`config.mk`:
```
export PLATFORM = asap7
export DESIGN_NAME = sbus_frame_decoder
export DESIGN_NICKNAME = d
export VERILOG_FILES = /design/src/rtl/sbus_frame_decoder_pkg.sv /design/src/rtl/sbus_frame_decoder_gap_timer.sv /design/src/rtl/sbus_frame_decoder.sv
export SDC_FILE = /design/constraint.sdc
export NUM_CORES = 1
export LEC_CHECK = 0
export ABC_AREA = 1
export BUFFER_PORTS_ARGS = -buffer_cell BUFx4_ASAP7_75t_R
export CELL_PAD_IN_SITES_DETAIL_PLACEMENT = 0
export CELL_PAD_IN_SITES_GLOBAL_PLACEMENT = 1
export CORE_MARGIN = 1.5
export CORE_UTILIZATION = 51
export CORNER = BC
export DETAILED_ROUTE_END_ITERATION = 6
export MAX_ROUTING_LAYER = M5
export PLACE_DENSITY_LB_ADDON = 0.1
export SYNTH_ARGS = -nofsm -noshare
export SYNTH_HDL_FRONTEND = slang
export SYNTH_SLANG_ARGS = --single-unit
```
`constraint.sdc`:
```
# times in ps, capacitances in fF
create_clock -name clk -period 703 [get_ports clk]
set_input_delay 105.45 -clock clk [delete_from_list [all_inputs] [get_ports clk]]
set_output_delay 105.45 -clock clk [all_outputs]
set_load 0.5 [all_outputs]
```
`src/rtl/sbus_frame_decoder_pkg.sv`:
```
// Shared constants, flag bit positions and FSM encoding for the SBUS frame decoder.
package sbus_pkg;

  localparam logic [7:0] SBUS_HEADER = 8'h0F;
  localparam logic [7:0] SBUS_FOOTER = 8'h00;

  localparam int FLAG_CH17 = 0;
  localparam int FLAG_CH18 = 1;
  localparam int FLAG_LOST = 2;
  localparam int FLAG_FS   = 3;

  typedef enum logic [1:0] {
    ST_HUNT   = 2'd0,
    ST_DATA   = 2'd1,
    ST_FLAGS  = 2'd2,
    ST_FOOTER = 2'd3
  } sbus_state_e;

  function automatic int sbus_data_bytes(input int num_ch, input int ch_bits);
    return (num_ch * ch_bits + 7) / 8;
  endfunction

endpackage

```
`src/rtl/sbus_frame_decoder_gap_timer.sv`:
```
// Inter-frame idle detector: gap_seen goes high once GAP_CYCLES clocks pass with no byte,
// and stays high until the next byte arrives.
module sbus_gap_timer #(
  parameter int GAP_CYCLES = 15000
) (
  input  logic clk,
  input  logic reset,
  input  logic byte_strobe,
  output logic gap_seen
);

  localparam int CNT_W = $clog2(GAP_CYCLES + 1);
  localparam logic [CNT_W-1:0] LOAD = CNT_W'(GAP_CYCLES);

  // Down-counter holding the idle cycles still needed; zero is the saturated state.
  logic [CNT_W-1:0] remain_q, remain_d;

  always_comb begin
    remain_d = remain_q;
    if (byte_strobe) begin
      remain_d = LOAD;
    end else if (remain_q != '0) begin
      remain_d = remain_q - 1'b1;
    end
  end

  always_ff @(posedge clk) begin
    if (reset) begin
      remain_q <= LOAD;
    end else begin
      remain_q <= remain_d;
    end
  end

  assign gap_seen = (remain_q == '0);

endmodule

```
`src/rtl/sbus_frame_decoder.sv`:
```
// SBUS receiver back end: gap-based frame hunt, header/footer/byte-error checks,
// channel unpacking and flag decode with saturating error counters.
//
//   state     | meaning
//   ST_HUNT   | waiting for a header after a gap or right after a good frame
//   ST_DATA   | collecting the packed channel bytes
//   ST_FLAGS  | next byte is the flags byte
//   ST_FOOTER | next byte must be the footer; a good one commits the frame
module sbus_frame_decoder
  import sbus_pkg::*;
#(
  parameter int          NUM_CH     = 16,
  parameter int          CH_BITS    = 11,
  parameter int          GAP_CYCLES = 15000,
  parameter logic [7:0]  HEADER     = SBUS_HEADER,
  parameter logic [7:0]  FOOTER     = SBUS_FOOTER,
  parameter int          ERR_W      = 8
) (
  input  logic                       clk,
  input  logic                       reset,
  input  logic                       uart_rx_valid,
  input  logic                       uart_rx_fe,
  input  logic                       uart_rx_pe,
  input  logic [7:0]                 uart_rx_data,
  output logic [NUM_CH*CH_BITS-1:0]  ch_data,
  output logic                       ch17,
  output logic                       ch18,
  output logic                       frame_lost,
  output logic                       failsafe,
  output logic                       frame_valid,
  output logic                       in_sync,
  output logic [ERR_W-1:0]           err_byte_cnt,
  output logic [ERR_W-1:0]           err_frame_cnt
);

  localparam int DATA_BYTES = sbus_data_bytes(NUM_CH, CH_BITS);
  localparam int CH_W       = NUM_CH * CH_BITS;
  localparam int STG_W      = DATA_BYTES * 8;
  localparam int IDX_W      = $clog2(DATA_BYTES + 1);
  localparam logic [IDX_W-1:0] LAST_IDX = IDX_W'(DATA_BYTES - 1);

  logic gap_seen;

  sbus_gap_timer #(
    .GAP_CYCLES (GAP_CYCLES)
  ) u_gap_timer (
    .clk         (clk),
    .reset       (reset),
    .byte_strobe (uart_rx_valid),
    .gap_seen    (gap_seen)
  );

  sbus_state_e       state_q, state_d;
  logic [IDX_W-1:0]  idx_q, idx_d;
  logic [CH_W-1:0]   staging_q, staging_d;
  logic [3:0]        flags_stage_q, flags_stage_d;
  logic [CH_W-1:0]   ch_q, ch_d;
  logic [3:0]        flags_q, flags_d;
  logic              fv_q, fv_d;
  logic              sync_q, sync_d;
  logic              ok_prev_q, ok_prev_d;
  logic [ERR_W-1:0]  err_byte_q, err_byte_d;
  logic [ERR_W-1:0]  err_frame_q, err_frame_d;

  logic              byte_err;
  logic [STG_W-1:0]  stage_wide;

  function automatic logic [ERR_W-1:0] sat_inc(input logic [ERR_W-1:0] v);
    return (v == '1) ? v : v + ERR_W'(1);
  endfunction

  assign byte_err = uart_rx_fe | uart_rx_pe;

  // Padding bits of the last data byte fall off when the byte-wide view is narrowed back.
  always_comb begin
    stage_wide = STG_W'(staging_q);
    for (int b = 0; b < DATA_BYTES; b++) begin
      if (idx_q == IDX_W'(b)) begin
        stage_wide[b*8 +: 8] = uart_rx_data;
      end
    end
  end

  always_comb begin
    state_d       = state_q;
    idx_d         = idx_q;
    staging_d     = staging_q;
    flags_stage_d = flags_stage_q;
    ch_d          = ch_q;
    flags_d       = flags_q;
    fv_d          = 1'b0;
    sync_d        = sync_q;
    ok_prev_d     = ok_prev_q;
    err_byte_d    = err_byte_q;
    err_frame_d   = err_frame_q;

    if (uart_rx_valid) begin
      ok_prev_d = 1'b0;
      if (state_q != ST_HUNT && byte_err) begin
        err_byte_d = sat_inc(err_byte_q);
        sync_d     = 1'b0;
        state_d    = ST_HUNT;
      end else begin
        case (state_q)
          ST_HUNT: begin
            if (uart_rx_data == HEADER && !byte_err && (gap_seen || ok_prev_q)) begin
              state_d = ST_DATA;
              idx_d   = '0;
            end
          end
          ST_DATA: begin
            staging_d = CH_W'(stage_wide);
            if (idx_q == LAST_IDX) begin
              state_d = ST_FLAGS;
            end else begin
              idx_d = idx_q + 1'b1;
            end
          end
          ST_FLAGS: begin
            flags_stage_d = uart_rx_data[3:0];
            state_d       = ST_FOOTER;
          end
          ST_FOOTER: begin
            if (uart_rx_data == FOOTER) begin
              ch_d      = staging_q;
              flags_d   = flags_stage_q;
              fv_d      = 1'b1;
              sync_d    = 1'b1;
              ok_prev_d = 1'b1;
            end else begin
              err_frame_d = sat_inc(err_frame_q);
              sync_d      = 1'b0;
            end
            state_d = ST_HUNT;
          end
          default: state_d = ST_HUNT;
        endcase
      end
    end else if (gap_seen && state_q != ST_HUNT) begin
      err_frame_d = sat_inc(err_frame_q);
      sync_d      = 1'b0;
      state_d     = ST_HUNT;
    end
  end

  always_ff @(posedge clk) begin
    if (reset) begin
      state_q       <= ST_HUNT;
      idx_q         <= '0;
      staging_q     <= '0;
      flags_stage_q <= '0;
      ch_q          <= '0;
      flags_q       <= '0;
      fv_q          <= 1'b0;
      sync_q        <= 1'b0;
      ok_prev_q     <= 1'b0;
      err_byte_q    <= '0;
      err_frame_q   <= '0;
    end else begin
      state_q       <= state_d;
      idx_q         <= idx_d;
      staging_q     <= staging_d;
      flags_stage_q <= flags_stage_d;
      ch_q          <= ch_d;
      flags_q       <= flags_d;
      fv_q          <= fv_d;
      sync_q        <= sync_d;
      ok_prev_q     <= ok_prev_d;
      err_byte_q    <= err_byte_d;
      err_frame_q   <= err_frame_d;
    end
  end

  assign ch_data       = ch_q;
  assign ch17          = flags_q[FLAG_CH17];
  assign ch18          = flags_q[FLAG_CH18];
  assign frame_lost    = flags_q[FLAG_LOST];
  assign failsafe      = flags_q[FLAG_FS];
  assign frame_valid   = fv_q;
  assign in_sync       = sync_q;
  assign err_byte_cnt  = err_byte_q;
  assign err_frame_cnt = err_frame_q;

endmodule

```
==> results of run 1 <==
## routing by layer
metal | GRT usage (%) | vias up | part of all wire, %
M1 | - | 6115 | -
M2 | 23.10 | 8253 | 44
M3 | 17.63 | 582 | 46
M4 | 2.316 | 136 | 6.8
M5 | 1.917 | 0 | 3.1
M6 | - | 0 | 0
M7 | - | - | 0
## cell usage after synthesis
cell / count
DFFHQNx1: 400
INVx1: 324
AOI21x1: 302
AO21x1: 196
OA21x2: 104
BUFx2: 92
NOR2x1: 87
NAND2x1: 85
OA211x2: 53
OAI21x1: 40
AND3x1: 31
BUFx3: 25
AND2x2: 24
AOI211x1: 17
BUFx6f: 11
NAND2x2: 11
XOR2x2: 11
NOR2x2: 6
NAND3x1: 5
INVx2: 4
AND4x1: 2
BUFx4f: 2
OR4x1: 2
NOR3x1: 1
OA31x2: 1
XNOR2x2: 1
## stage by stage
step	hold slack (ps)	power (mW)	setup WS, ps	instances	utilization [%]
4_1_cts	35.47	1.626	267.1	2122	57.29
5_1_grt	36.62	1.650	203.8	2122	57.29
3_3_place_gp	34.80	0.9793	196.5	2084	55.26
2_1_floorplan	33.87	0.9685	393.6	1837	-
3_5_place_dp	35.27	0.9795	195.6	2084	55.26
6_report	35.02	1.620	192.2	2122	57.29
## flip-flops by register name, indices dropped and copies added, names as in the netlist
name,count
state_q,2
flags_q,4
ok_prev_q,1
ch_data,176
frame_valid,1
err_byte_cnt,8
err_frame_cnt,8
flags_stage_q,4
idx_q,5
staging_q,176
in_sync,1
u_gap_timer.remain_q,14
## cell families (layout without fill, tap and decap cells)
family                    after synthesis  in the layout
xor gates and xnor gates               12             12
DFF                                   400            400
and+or+nand+nor                       254            254
buffers and inverters                 458            583
AOI/OAI and AO/OA                     713            713
## worst register-to-register path: stages (launching register included)
cell and delay (ps):
DFFHQNx1 58, OR4x1 40, NOR2x1 13, AND2x4 44, INVx5 146, AOI21x1 112
## layout make-up
| cell class | instances | area (um^2) |
|---|---|---|
| multi-input combinational | 979 | 102.7 |
| clock buffer | 33 | 8.835 |
| inverter | 328 | 14.48 |
| tap | 160 | 4.666 |
| timing repair buffer | 217 | 22.53 |
| sequential | 400 | 116.6 |
| clock inverter | 5 | 0.7727 |
| fill | 2411 | 201.8 |
## report_power, final
| group | switching, mW | leakage, nW | internal [mW] | total (mW) |
|---|---|---|---|---|
| Clock | 0.308 | 9.23 | 0.361 | 0.669 |
| Combinational | 0.0548 | 92.4 | 0.0340 | 0.0889 |
| Sequential | 0.00215 | 65.7 | 0.860 | 0.862 |
| Total | 0.365 | 167 | 1.25 | 1.62 |
## worst paths after layout
kind	end	from
min	u_gap_timer.remain_q[7]	u_gap_timer.remain_q[7]
max reg2reg	ch_data[99]	state_q[0]
max	ch_data[99]	uart_rx_data[1]
min reg2reg	u_gap_timer.remain_q[7]	u_gap_timer.remain_q[7]
==> summary.md, run 1 <==
| Metric | Value |
|---|---|
| Clk Latency, worst-skew pair | 74 ps |
| Final instance area | 270.6 um^2 |
| Synth unique cells | 26 |
| VDD IR max | 4.702 mV |
| Placed Area | 261.0 um^2 |
| Top cell family by delay on the critical path | buffers and inverters |
| Main combinational cell family by area after synthesis | compound AO/OA/AOI/OAI gates |
| IO buf count | 210 |
| Rows | 80 |
| Status | finished, final reports clean |
| P per Cell Area | 5984 mW/mm^2 |
| Gate count of the mapped netlist | 1837 |
| DRT iter0 DRCs | 380 |
| Via count | 15090 |
| Initial DRT Pass Iterations | 4 |
| Total Neg Setup Slack | 0 ps |
| Slew Limit Headroom | 2.342% |
| Tot GR Track Use | 11.95% |
| Post-CTS Setup Bufs | 0 |
| CP Launch Type | input pin |
| CP Capture Type | flop |
| Total core area | 472.4 um^2 |
| Remaining global-route overflow | 0 |
| Top cell type's share of synthesized area | 47.72% |
| M4 Wirelength | 325 um |
| Worst Tran Pin Value | 312.5 ps |
| # setup viols final | 0 |
| Worst Setup Path Type | input pin to flop |
| M3 wire length | 2229 um |
| Antenna diodes | 0 |
| Avg Inst Size Synth | 0.1331 um^2 |
| Maximum clock frequency | 1.958 GHz |
| Min Tclk post-route | 510.8 ps |
| Routed len/inst | 2.262 um |
| R2R depth | 5 |
| Worst Path Arrival | 563 ps |
| Crit path max-delay cell type | INVx5 |
| Synth area leader | DFFHQNx1 |
| I/O Pins | 211 |
| Num CTS Buffers | 21 |
| First-pass GRT wire length | 7570 um |
| WP buf/inv | 3 |
| Critical Path RT | 755 ps |
| Vias in the first global route | 14040 |
| Critical path fanouts, max | 105 |
| Synthesized net count | 1850 |
| Endpoints failing hold | 0 |
| Register-to-register setup slack | 271 ps |
| Final wirelength | 4799 um |
| Clk sinks | 400 |
| CTS Hold Bufs | 0 |
| Register area share after synthesis | 47.72% |
| Fin crit share | 72.66% |
| CTS tree | done |
| Max Cap Viol | 0 |
| Fin. max-slew vios | 0 |
| RSZ-0062 raised after global routing | false |
| Hold path cells | 1 |
| Die Span Y | 24.89 um |
| Static leakage | 167.3 nW |
| Post-synthesis compound-gate area fraction | 31.51% |
| Crit-path cells | BUFx4 > INVx1 > AND4x1 > AND2x2 > AND2x4 > INVx5 > AOI21x1 |
| Layout cell share with drive strength beyond 1 | 24.01% |
| CP max stage delay | 68 ps |
| Htree depth | 1 |
| Synth Warn # | 1 |
| Commonest non-fill, non-tap cell in the layout | DFFHQNx1 |
| Die X-Extent | 24.89 um |
| CTS Buffer Depth | 3 |
| Largest net degree at the start of global routing | 132 |
| FF+latch count, synth | 400 |
| Most frequent cells in the layout | DFFHQNx1, INVx1, AOI21x1, BUFx4, AO21x1 |
| Routability cong. | 0.5871 |
| Skew final | 8.527 ps |
| Worst Hold Class | flop to flop |
| Final nets | 1960 |
| Initial Util | 51.74% |
| Die area | 619.6 um^2 |
| Post-synthesis xor/xnor area fraction | 0.7874% |
| DP HPWL | 3288 um |
| Antenna Nets Post-Route | 0 |
| Synthesized area | 244.4 um^2 |
| Clock root buffer | BUFx8 |
| Post-synthesis adder-cell area fraction | 0% |
| Area Overhead vs Synth | 10.72% |
| Simple-gate share of the synthesized area | 9.699% |
| Post-DR vias/cell | 7.109 |
| Clock slew at reported path FFs | 15 ps |
| WL M2 | 2098 um |
| Drt drc | 0 |
| Post-CTS sizing | 0 |
| Critical path depth in cells | 7 |
| Largest cells by area after synthesis | DFFHQNx1, AOI21x1, AO21x1, INVx1, OA21x2 |
Note: power is estimated with default switching activity, not from simulation.
==> run 2, diff against run 1 <==
--- a/config.mk
+++ b/config.mk
@@ -5,12 +5,12 @@
 export SDC_FILE = /design/constraint.sdc
 export NUM_CORES = 1
 export LEC_CHECK = 0
-export ABC_AREA = 1
+export ABC_AREA = 0
 export BUFFER_PORTS_ARGS = -buffer_cell BUFx4_ASAP7_75t_R
 export CELL_PAD_IN_SITES_DETAIL_PLACEMENT = 0
 export CELL_PAD_IN_SITES_GLOBAL_PLACEMENT = 1
 export CORE_MARGIN = 1.5
-export CORE_UTILIZATION = 51
+export CORE_UTILIZATION = 47
 export CORNER = BC
 export DETAILED_ROUTE_END_ITERATION = 6
 export MAX_ROUTING_LAYER = M5
==> constraint.sdc (replaced) <==
# times in ps, capacitances in fF
create_clock -name clk -period 500 [get_ports clk]
set_input_delay 75 -clock clk [delete_from_list [all_inputs] [get_ports clk]]
set_output_delay 75 -clock clk [all_outputs]
set_load 0.5 [all_outputs]
==> run 2 against run 1 <==
  * Critical path depth is the same
  * Sequential share of layout area is 0.61 points higher
  * Design area is 1.4% lower
  * Via count increased by 3.3%
  * Flip-flop and latch count unchanged
  * Clock power grew 32%
  * Setup slack better by 15 ps
  * Worst hold slack worse by 5.0 ps
  * Die area rose by 6.6%
  * Combinational power down 39%
  * Area after synthesis is 0.95% lower
  * Critical endpoint is now ch_data[89]
  * Largest cell class unchanged
  * Largest power group unchanged
==> summary.md, run 2 <==
| Metric | Value |
|---|---|
| Htree depth | 1 (unchanged) |
| RR Endpoint | staging_q[78] (was ch_data[99]) |
| Worst Setup Path Type | input pin to flop (unchanged) |
| Final wirelength | 4900 um (was 4799 um) |
| Hold slack | 29.99 ps (was 35.02 ps) |
| Internal power | 1.682 mW (was 1.254 mW) |
| Initial Util | 47.63% (was 51.74%) |
| # setup viols final | 0 (unchanged) |
| Endpoints failing hold | 0 (unchanged) |
| Hold path endpoint | err_frame_cnt[7] (was u_gap_timer.remain_q[7]) |
| Most common cell in the netlist | DFFHQNx1 (unchanged) |
| Synth Warn # | 1 (unchanged) |
| Critical Path RT | 559 ps (was 755 ps) |
| Status | finished, final reports clean (unchanged) |
| Synthesized area | 242.1 um^2 (was 244.4 um^2) |
| Worst Hold Class | input pin to flop (was flop to flop) |
| Register area share after synthesis | 48.18% (was 47.72%) |
| Num CTS Buffers | 21 (unchanged) |
| Commonest non-fill, non-tap cell in the layout | DFFHQNx1 (unchanged) |
| Static leakage | 178.9 nW (was 167.3 nW) |
| Fin. max-slew vios | 0 (unchanged) |
| Post-CTS sizing | 0 (unchanged) |
| Switching Fraction | 21.66% (was 22.55%) |
| Die X-Extent | 25.70 um (was 24.89 um) |
| Top cell type's share of synthesized area | 48.18% (was 47.72%) |
| Layout cell share with drive strength beyond 1 | 34.65% (was 24.01%) |
| Post-CTS Setup Bufs | 0 (unchanged) |
| Initial DRT Pass Iterations | 4 (unchanged) |
| M4 Wirelength | 342 um (was 325 um) |
| IO buf count | 210 (unchanged) |
| I/O Pins | 211 (unchanged) |
| Clk Latency, worst-skew pair | 71 ps (was 74 ps) |
| DRT iter0 DRCs | 512 (was 380) |
| Die Span Y | 25.70 um (was 24.89 um) |
| Via count | 15580 (was 15090) |
| Total Neg Setup Slack | 0 ps (unchanged) |
| Slew Limit Headroom | 58.29% (was 2.342%) |
| RSZ-0062 raised after global routing | false (unchanged) |
| Skew final | 8.324 ps (was 8.527 ps) |
| CTS Hold Bufs | 0 (unchanged) |
| Avg Inst Size Synth | 0.1284 um^2 (was 0.1331 um^2) |
| FF+latch count, synth | 400 (unchanged) |
| Clk sinks | 400 (unchanged) |
| Flop pwr share | 56.3% (was 53.2%) |
| Synth unique cells | 33 (was 26) |
| Commonest cells post-synth | DFFHQNx1, INVx1, NAND2x1 (was DFFHQNx1, INVx1, AOI21x1) |
| Rows | 83 (was 80) |
| Total core area | 508.3 um^2 (was 472.4 um^2) |
| Max Cap Viol | 0 (unchanged) |
| Largest cells by area after synthesis | DFFHQNx1, OA211x2, NAND2x1, INVx1, BUFx2 (was DFFHQNx1, AOI21x1, AO21x1, INVx1, OA21x2) |
| Psw | 0.4649 mW (was 0.3653 mW) |
| CP Capture Type | flop (unchanged) |
| Power share of the clock group | 41.2% (was 41.3%) |
| Synth area leader | DFFHQNx1 (unchanged) |
| Min Tclk post-route | 292.8 ps |
| Gate count of the mapped netlist | 1885 (was 1837) |
| Maximum clock frequency | 3.415 GHz |
| VDD IR max | 3.320 mV (was 4.702 mV) |
| CTS tree | done (unchanged) |
| Tot GR Track Use | 11.21% (was 11.95%) |
| Critical path fanouts, max | 41 (was 105) |
| Synthesized net count | 1898 (was 1850) |
| HP Start | reset (was u_gap_timer.remain_q[7]) |
| Register-to-register setup slack | 213 ps (was 271 ps) |
| Clock root buffer | BUFx8 (unchanged) |
| Most frequent cells in the layout | DFFHQNx1, INVx1, NAND2x1, OA211x2, BUFx4 (was DFFHQNx1, INVx1, AOI21x1, BUFx4, AO21x1) |
| Combinational share of power | 2.5% (was 5.5%) |
| Die area | 660.2 um^2 (was 619.6 um^2) |
| Antenna Nets Post-Route | 0 (unchanged) |
| Area Overhead vs Synth | 10.24% (was 10.72%) |
| Final nets | 1996 (was 1960) |
| Fin crit share | 58.57% |
| Drt drc | 0 (unchanged) |
| Routed len/inst | 2.265 um (was 2.262 um) |
| Routability cong. | 0.5813 (was 0.5871) |
| CP Launch Type | input pin (unchanged) |
| CTS Buffer Depth | 3 (unchanged) |
| DP HPWL | 3214 um (was 3288 um) |
| Synth Flop Type | DFFHQNx1 (unchanged) |
| Largest net degree at the start of global routing | 120 (was 132) |
| Hold path cells | 2 (was 1) |
| RR Startpoint | idx_q[2] (was state_q[0]) |
| Clock slew at reported path FFs | 14 ps (was 15 ps) |
| Async SR Flop Fraction | 0% (unchanged) |
| R2R depth | 5 (unchanged) |
| P per Cell Area | 8044 mW/mm^2 (was 5984 mW/mm^2) |
| Worst Tran Pin Value | 133.5 ps (was 312.5 ps) |
| M3 wire length | 2240 um (was 2229 um) |
| Remaining global-route overflow | 0 (unchanged) |
| First-pass GRT wire length | 7588 um (was 7570 um) |
| Worst Path Arrival | 352 ps (was 563 ps) |
| WL M2 | 2170 um (was 2098 um) |
| Vias in the first global route | 14120 (was 14040) |
| Antenna diodes | 0 (unchanged) |
| Post-DR vias/cell | 7.202 (was 7.109) |
-- run 2: cell types whose count changed after synthesis, sizes merged, moves of 68 or more --
cell / delta
OA211: +315
AOI21: -297
NAND2: +278
AO21: -187
OA21: -95
INV: +68
NOR2: -68
-- run 2: layer usage --
layer / track usage, % / share of wire [%] / vias up
M1: - / - / 6255
M6: - / 0 / 0
M3: 16.20 / 46 / 677
M7: - / 0 / -
M2: 22.08 / 44 / 8509
M5: 1.920 / 3.0 / 0
M4: 1.940 / 7.0 / 138
-- run 2: kinds of logic (layout without fill, tap and decap cells) --
| logic type | Yosys count | after routing | share of synthesized area [%] |
|---|---|---|---|
| AOI/OAI and AO/OA | 404 | 404 | 19.51 |
| and+or+nand+nor | 519 | 519 | 19.23 |
| xor gates and xnor gates | 13 | 13 | 0.8612 |
| buffers and inverters | 549 | 661 | 12.23 |
| DFF | 400 | 400 | 48.18 |
-- run 2: worst max path at each step --
stage,startpoint,end,slack (ps),depth (start not counted)
after floorplan,uart_rx_valid,staging_q[37],236,10
after global placement,uart_rx_data[2],ch_data[41],144,7
after detailed placement,uart_rx_data[3],ch_data[41],141,7
after CTS,uart_rx_data[3],ch_data[135],217,7
after global routing,uart_rx_data[3],ch_data[23],206,7
final,uart_rx_data[3],ch_data[89],207,7
-- run 2: area by class of cell --
cell class                      count  area, um^2
Clock buffer                       33       8.238
Timing Repair Buffer              228       23.36
Fill cell                        2672       241.4
Tap cell                          166       4.841
Inverter                          396       17.39
Multi-Input combinational cell    936       95.88
Sequential cell                   400       116.6
Clock inverter                      4      0.5395
-- run 2: power by group through the flow --
stage	clock network (mW)	registers [mW]	logic [mW]
after detailed placement	0	1.25	0.0544
after floorplan	0	1.25	0.0467
final	0.883	1.21	0.0540
after global placement	0	1.25	0.0542
after CTS	0.891	1.21	0.0544
after global routing	0.922	1.21	0.0569
-- run 2: worst max-delay path: stages --
cell	delay, ps
BUFx4	25
OR4x1	35
OR2x2	20
OR5x2	83
BUFx6f	42
NAND2x1	15
OA211x2	21
-- run 2: through the flow --
step	cells	power, mW	util, %	instance area, um^2	setup WS (ps)
6_report	2163	2.147	52.51	266.9	207.2
5_1_grt	2163	2.187	52.51	266.9	205.5
3_3_place_gp	2126	1.306	50.78	258.1	144.0
2_1_floorplan	1885	1.298	-	242.1	236.3
4_1_cts	2163	2.157	52.51	266.9	216.8
3_5_place_dp	2126	1.306	50.78	258.1	141.1
==> run 3, diff against run 2 <==
--- a/config.mk
+++ b/config.mk
@@ -5,7 +5,7 @@
 export SDC_FILE = /design/constraint.sdc
 export NUM_CORES = 1
 export LEC_CHECK = 0
-export ABC_AREA = 0
+export ABC_AREA = 1
 export BUFFER_PORTS_ARGS = -buffer_cell BUFx4_ASAP7_75t_R
 export CELL_PAD_IN_SITES_DETAIL_PLACEMENT = 0
 export CELL_PAD_IN_SITES_GLOBAL_PLACEMENT = 1
==> constraint.sdc (replaced) <==
# times in ps, capacitances in fF
create_clock -name clk -period 275 [get_ports clk]
set_input_delay 41.25 -clock clk [delete_from_list [all_inputs] [get_ports clk]]
set_output_delay 41.25 -clock clk [all_outputs]
set_load 0.5 [all_outputs]
==> run 3 against run 2 <==
  * Clock skew fell by 0.54 ps
  * Clock power grew 93%
  * Largest cell class unchanged
  * Highest routed layer unchanged
  * Largest power group unchanged
  * Combinational power grew to 4.4 times the previous value
  * Flip-flop and latch count stayed put
==> summary.md, run 3 (same netlist as run 1, synthesis figures left out) <==
| Metric | Value |
|---|---|
| Status | finished, final reports clean (unchanged) |
| Die Span Y | 25.81 um (was 25.70 um) |
| Routed len/inst | 2.271 um (was 2.265 um) |
| VDD IR max | 7.007 mV (was 3.320 mV) |
| Worst Tran Pin Value | 123.0 ps (was 133.5 ps) |
| Commonest non-fill, non-tap cell in the layout | DFFHQNx1 (unchanged) |
| Post-DR vias/cell | 7.032 (was 7.202) |
| Total Neg Setup Slack | 0 ps (unchanged) |
| Max Cap Viol | 0 (unchanged) |
| WL M2 | 2224 um (was 2170 um) |
| M4 Wirelength | 277 um (was 342 um) |
| Vias in the first global route | 14250 (was 14120) |
| Min Tclk post-route | 262.8 ps |
| Largest net degree at the start of global routing | 78 (was 120) |
| Fillers | 2760 (was 2672) |
| Final nets | 2015 (was 1996) |
| I/O Pins | 211 (unchanged) |
| Clk Latency, worst-skew pair | 72 ps (was 71 ps) |
| Remaining global-route overflow | 0 (unchanged) |
| Worst Path Arrival | 324 ps (was 352 ps) |
| Critical path fanouts, max | 9 (was 41) |
| Clock slew at reported path FFs | 14 ps (about the same) |
| Post-CTS sizing | 0 (unchanged) |
| P per Cell Area | 15000 mW/mm^2 (was 8044 mW/mm^2) |
| Clk sinks | 400 (unchanged) |
| Die area | 665.9 um^2 (was 660.2 um^2) |
| CP Capture Type | flop (unchanged) |
| Drt drc | 0 (unchanged) |
| Non-filler cells, final | 2182 (was 2163) |
| DP HPWL | 3507 um (was 3214 um) |
| CTS tree | done (unchanged) |
| Area Overhead vs Synth | 12.90% (was 10.24%) |
| Most frequent cells in the layout | DFFHQNx1, INVx1, AOI21x1, BUFx4, AO21x1 (was DFFHQNx1, INVx1, NAND2x1, OA211x2, BUFx4) |
| Layout cell share with drive strength beyond 1 | 25.97% (was 34.65%) |
| Worst Hold Class | input pin to flop (unchanged) |
| M3 wire length | 2298 um (was 2240 um) |
| Fin crit share | 95.55% |
| Die X-Extent | 25.81 um (was 25.70 um) |
| DRT iter0 DRCs | 283 (was 512) |
| RSZ-0062 raised after global routing | false (unchanged) |
| IO buf count | 210 (unchanged) |
| Placed cells | 2142 (was 2126) |
| First-pass GRT wire length | 7743 um (was 7588 um) |
| Endpoints failing hold | 0 (unchanged) |
| Clock root buffer | BUFx8 (unchanged) |
| Post-CTS Setup Bufs | 0 (unchanged) |
| Highest metal used | M5 (unchanged) |
| Maximum clock frequency | 3.806 GHz |
| Antenna diodes | 0 (unchanged) |
| CP Launch Type | flop (was input pin) |
| Tot GR Track Use | 11.42% (was 11.21%) |
| Via count | 15340 (was 15580) |
| Antenna Nets Post-Route | 0 (unchanged) |
| Initial DRT Pass Iterations | 4 (unchanged) |
| # setup viols final | 0 (unchanged) |
| Htree depth | 1 (unchanged) |
| Num CTS Buffers | 22 (was 21) |
| Routability cong. | 0.6031 (was 0.5813) |
| Rows | 84 (was 83) |
| CTS Buffer Depth | 3 (unchanged) |
| Slew Limit Headroom | 61.57% (was 58.29%) |
| Fin. max-slew vios | 0 (unchanged) |
| Initial Util | 47.29% (was 47.63%) |
| Static leakage | 172.2 nW (was 178.9 nW) |
| Final wirelength | 4955 um (was 4900 um) |
| Skew final | 7.781 ps (was 8.324 ps) |
| Worst Setup Path Type | flop to flop (was input pin to flop) |
| Critical Path RT | 336 ps (was 559 ps) |
| Total core area | 516.8 um^2 (was 508.3 um^2) |
## run 3: stage by stage
stage                     util, %  worst slack (ps)  area, um^2  hold slack (ps)  total power, mW
final                       53.40             12.24       276.0            11.08            4.141
after global routing        53.40             2.284       276.0            9.160            4.225
after CTS                   53.40             15.47       276.0            6.894            4.165
after detailed placement    51.48             13.81       266.1            35.01            2.514
after global placement      51.48             15.72       266.1            34.56            2.513
after floorplan                 -             24.59       244.4            33.87            2.476
## run 3: final timing paths
kind,from,to,slack (ps),depth (start not counted)
hold reg to reg,u_gap_timer.remain_q[13],u_gap_timer.remain_q[13],35,1
setup / recovery,state_q[1],staging_q[140],12,8
setup reg to reg,state_q[1],staging_q[140],12,8
hold / removal,reset,state_q[0],11,3
## run 3: worst max-delay path, cell delays in order (launching register included)
cell and delay, ps:
DFFHQNx1 53, INVx1 26, NOR2x1 19, NAND2x2 20
NOR2x1 33, NAND2x2 36, INVx2 25, NOR2x1 12
OA21x2 18
## run 3: repair_timing
item / CTS / global route
endpoints found under the setup margin: 0 / 0
endpoints found under the hold margin: 3 / 0
hold buffers: 4 / 0
## run 3: final cells by class
type,instances,area [um^2],area share [%]
Sequential cell,400,116.6,42.27
Multi-Input combinational cell,979,102.7,37.22
Timing Repair Buffer,271,27.60,10.00
Inverter,328,14.49,5.251
Clock buffer,32,8.646,3.133
Tap cell,168,4.899,1.775
Clock inverter,4,0.9769,0.3540
## run 3: power breakdown
part	internal, mW	switching [mW]	leakage [nW]
clock network	0.906	0.796	9.14
registers	2.20	0.00532	65.7
logic	0.0878	0.148	97.3
total	3.19	0.949	172
## run 3: routing by layer
layer,track usage [%],vias to the layer above
M4,1.832,152
M6,-,0
M7,-,-
M2,22.28,8399
M3,16.80,570
M5,1.898,0
M1,-,6222
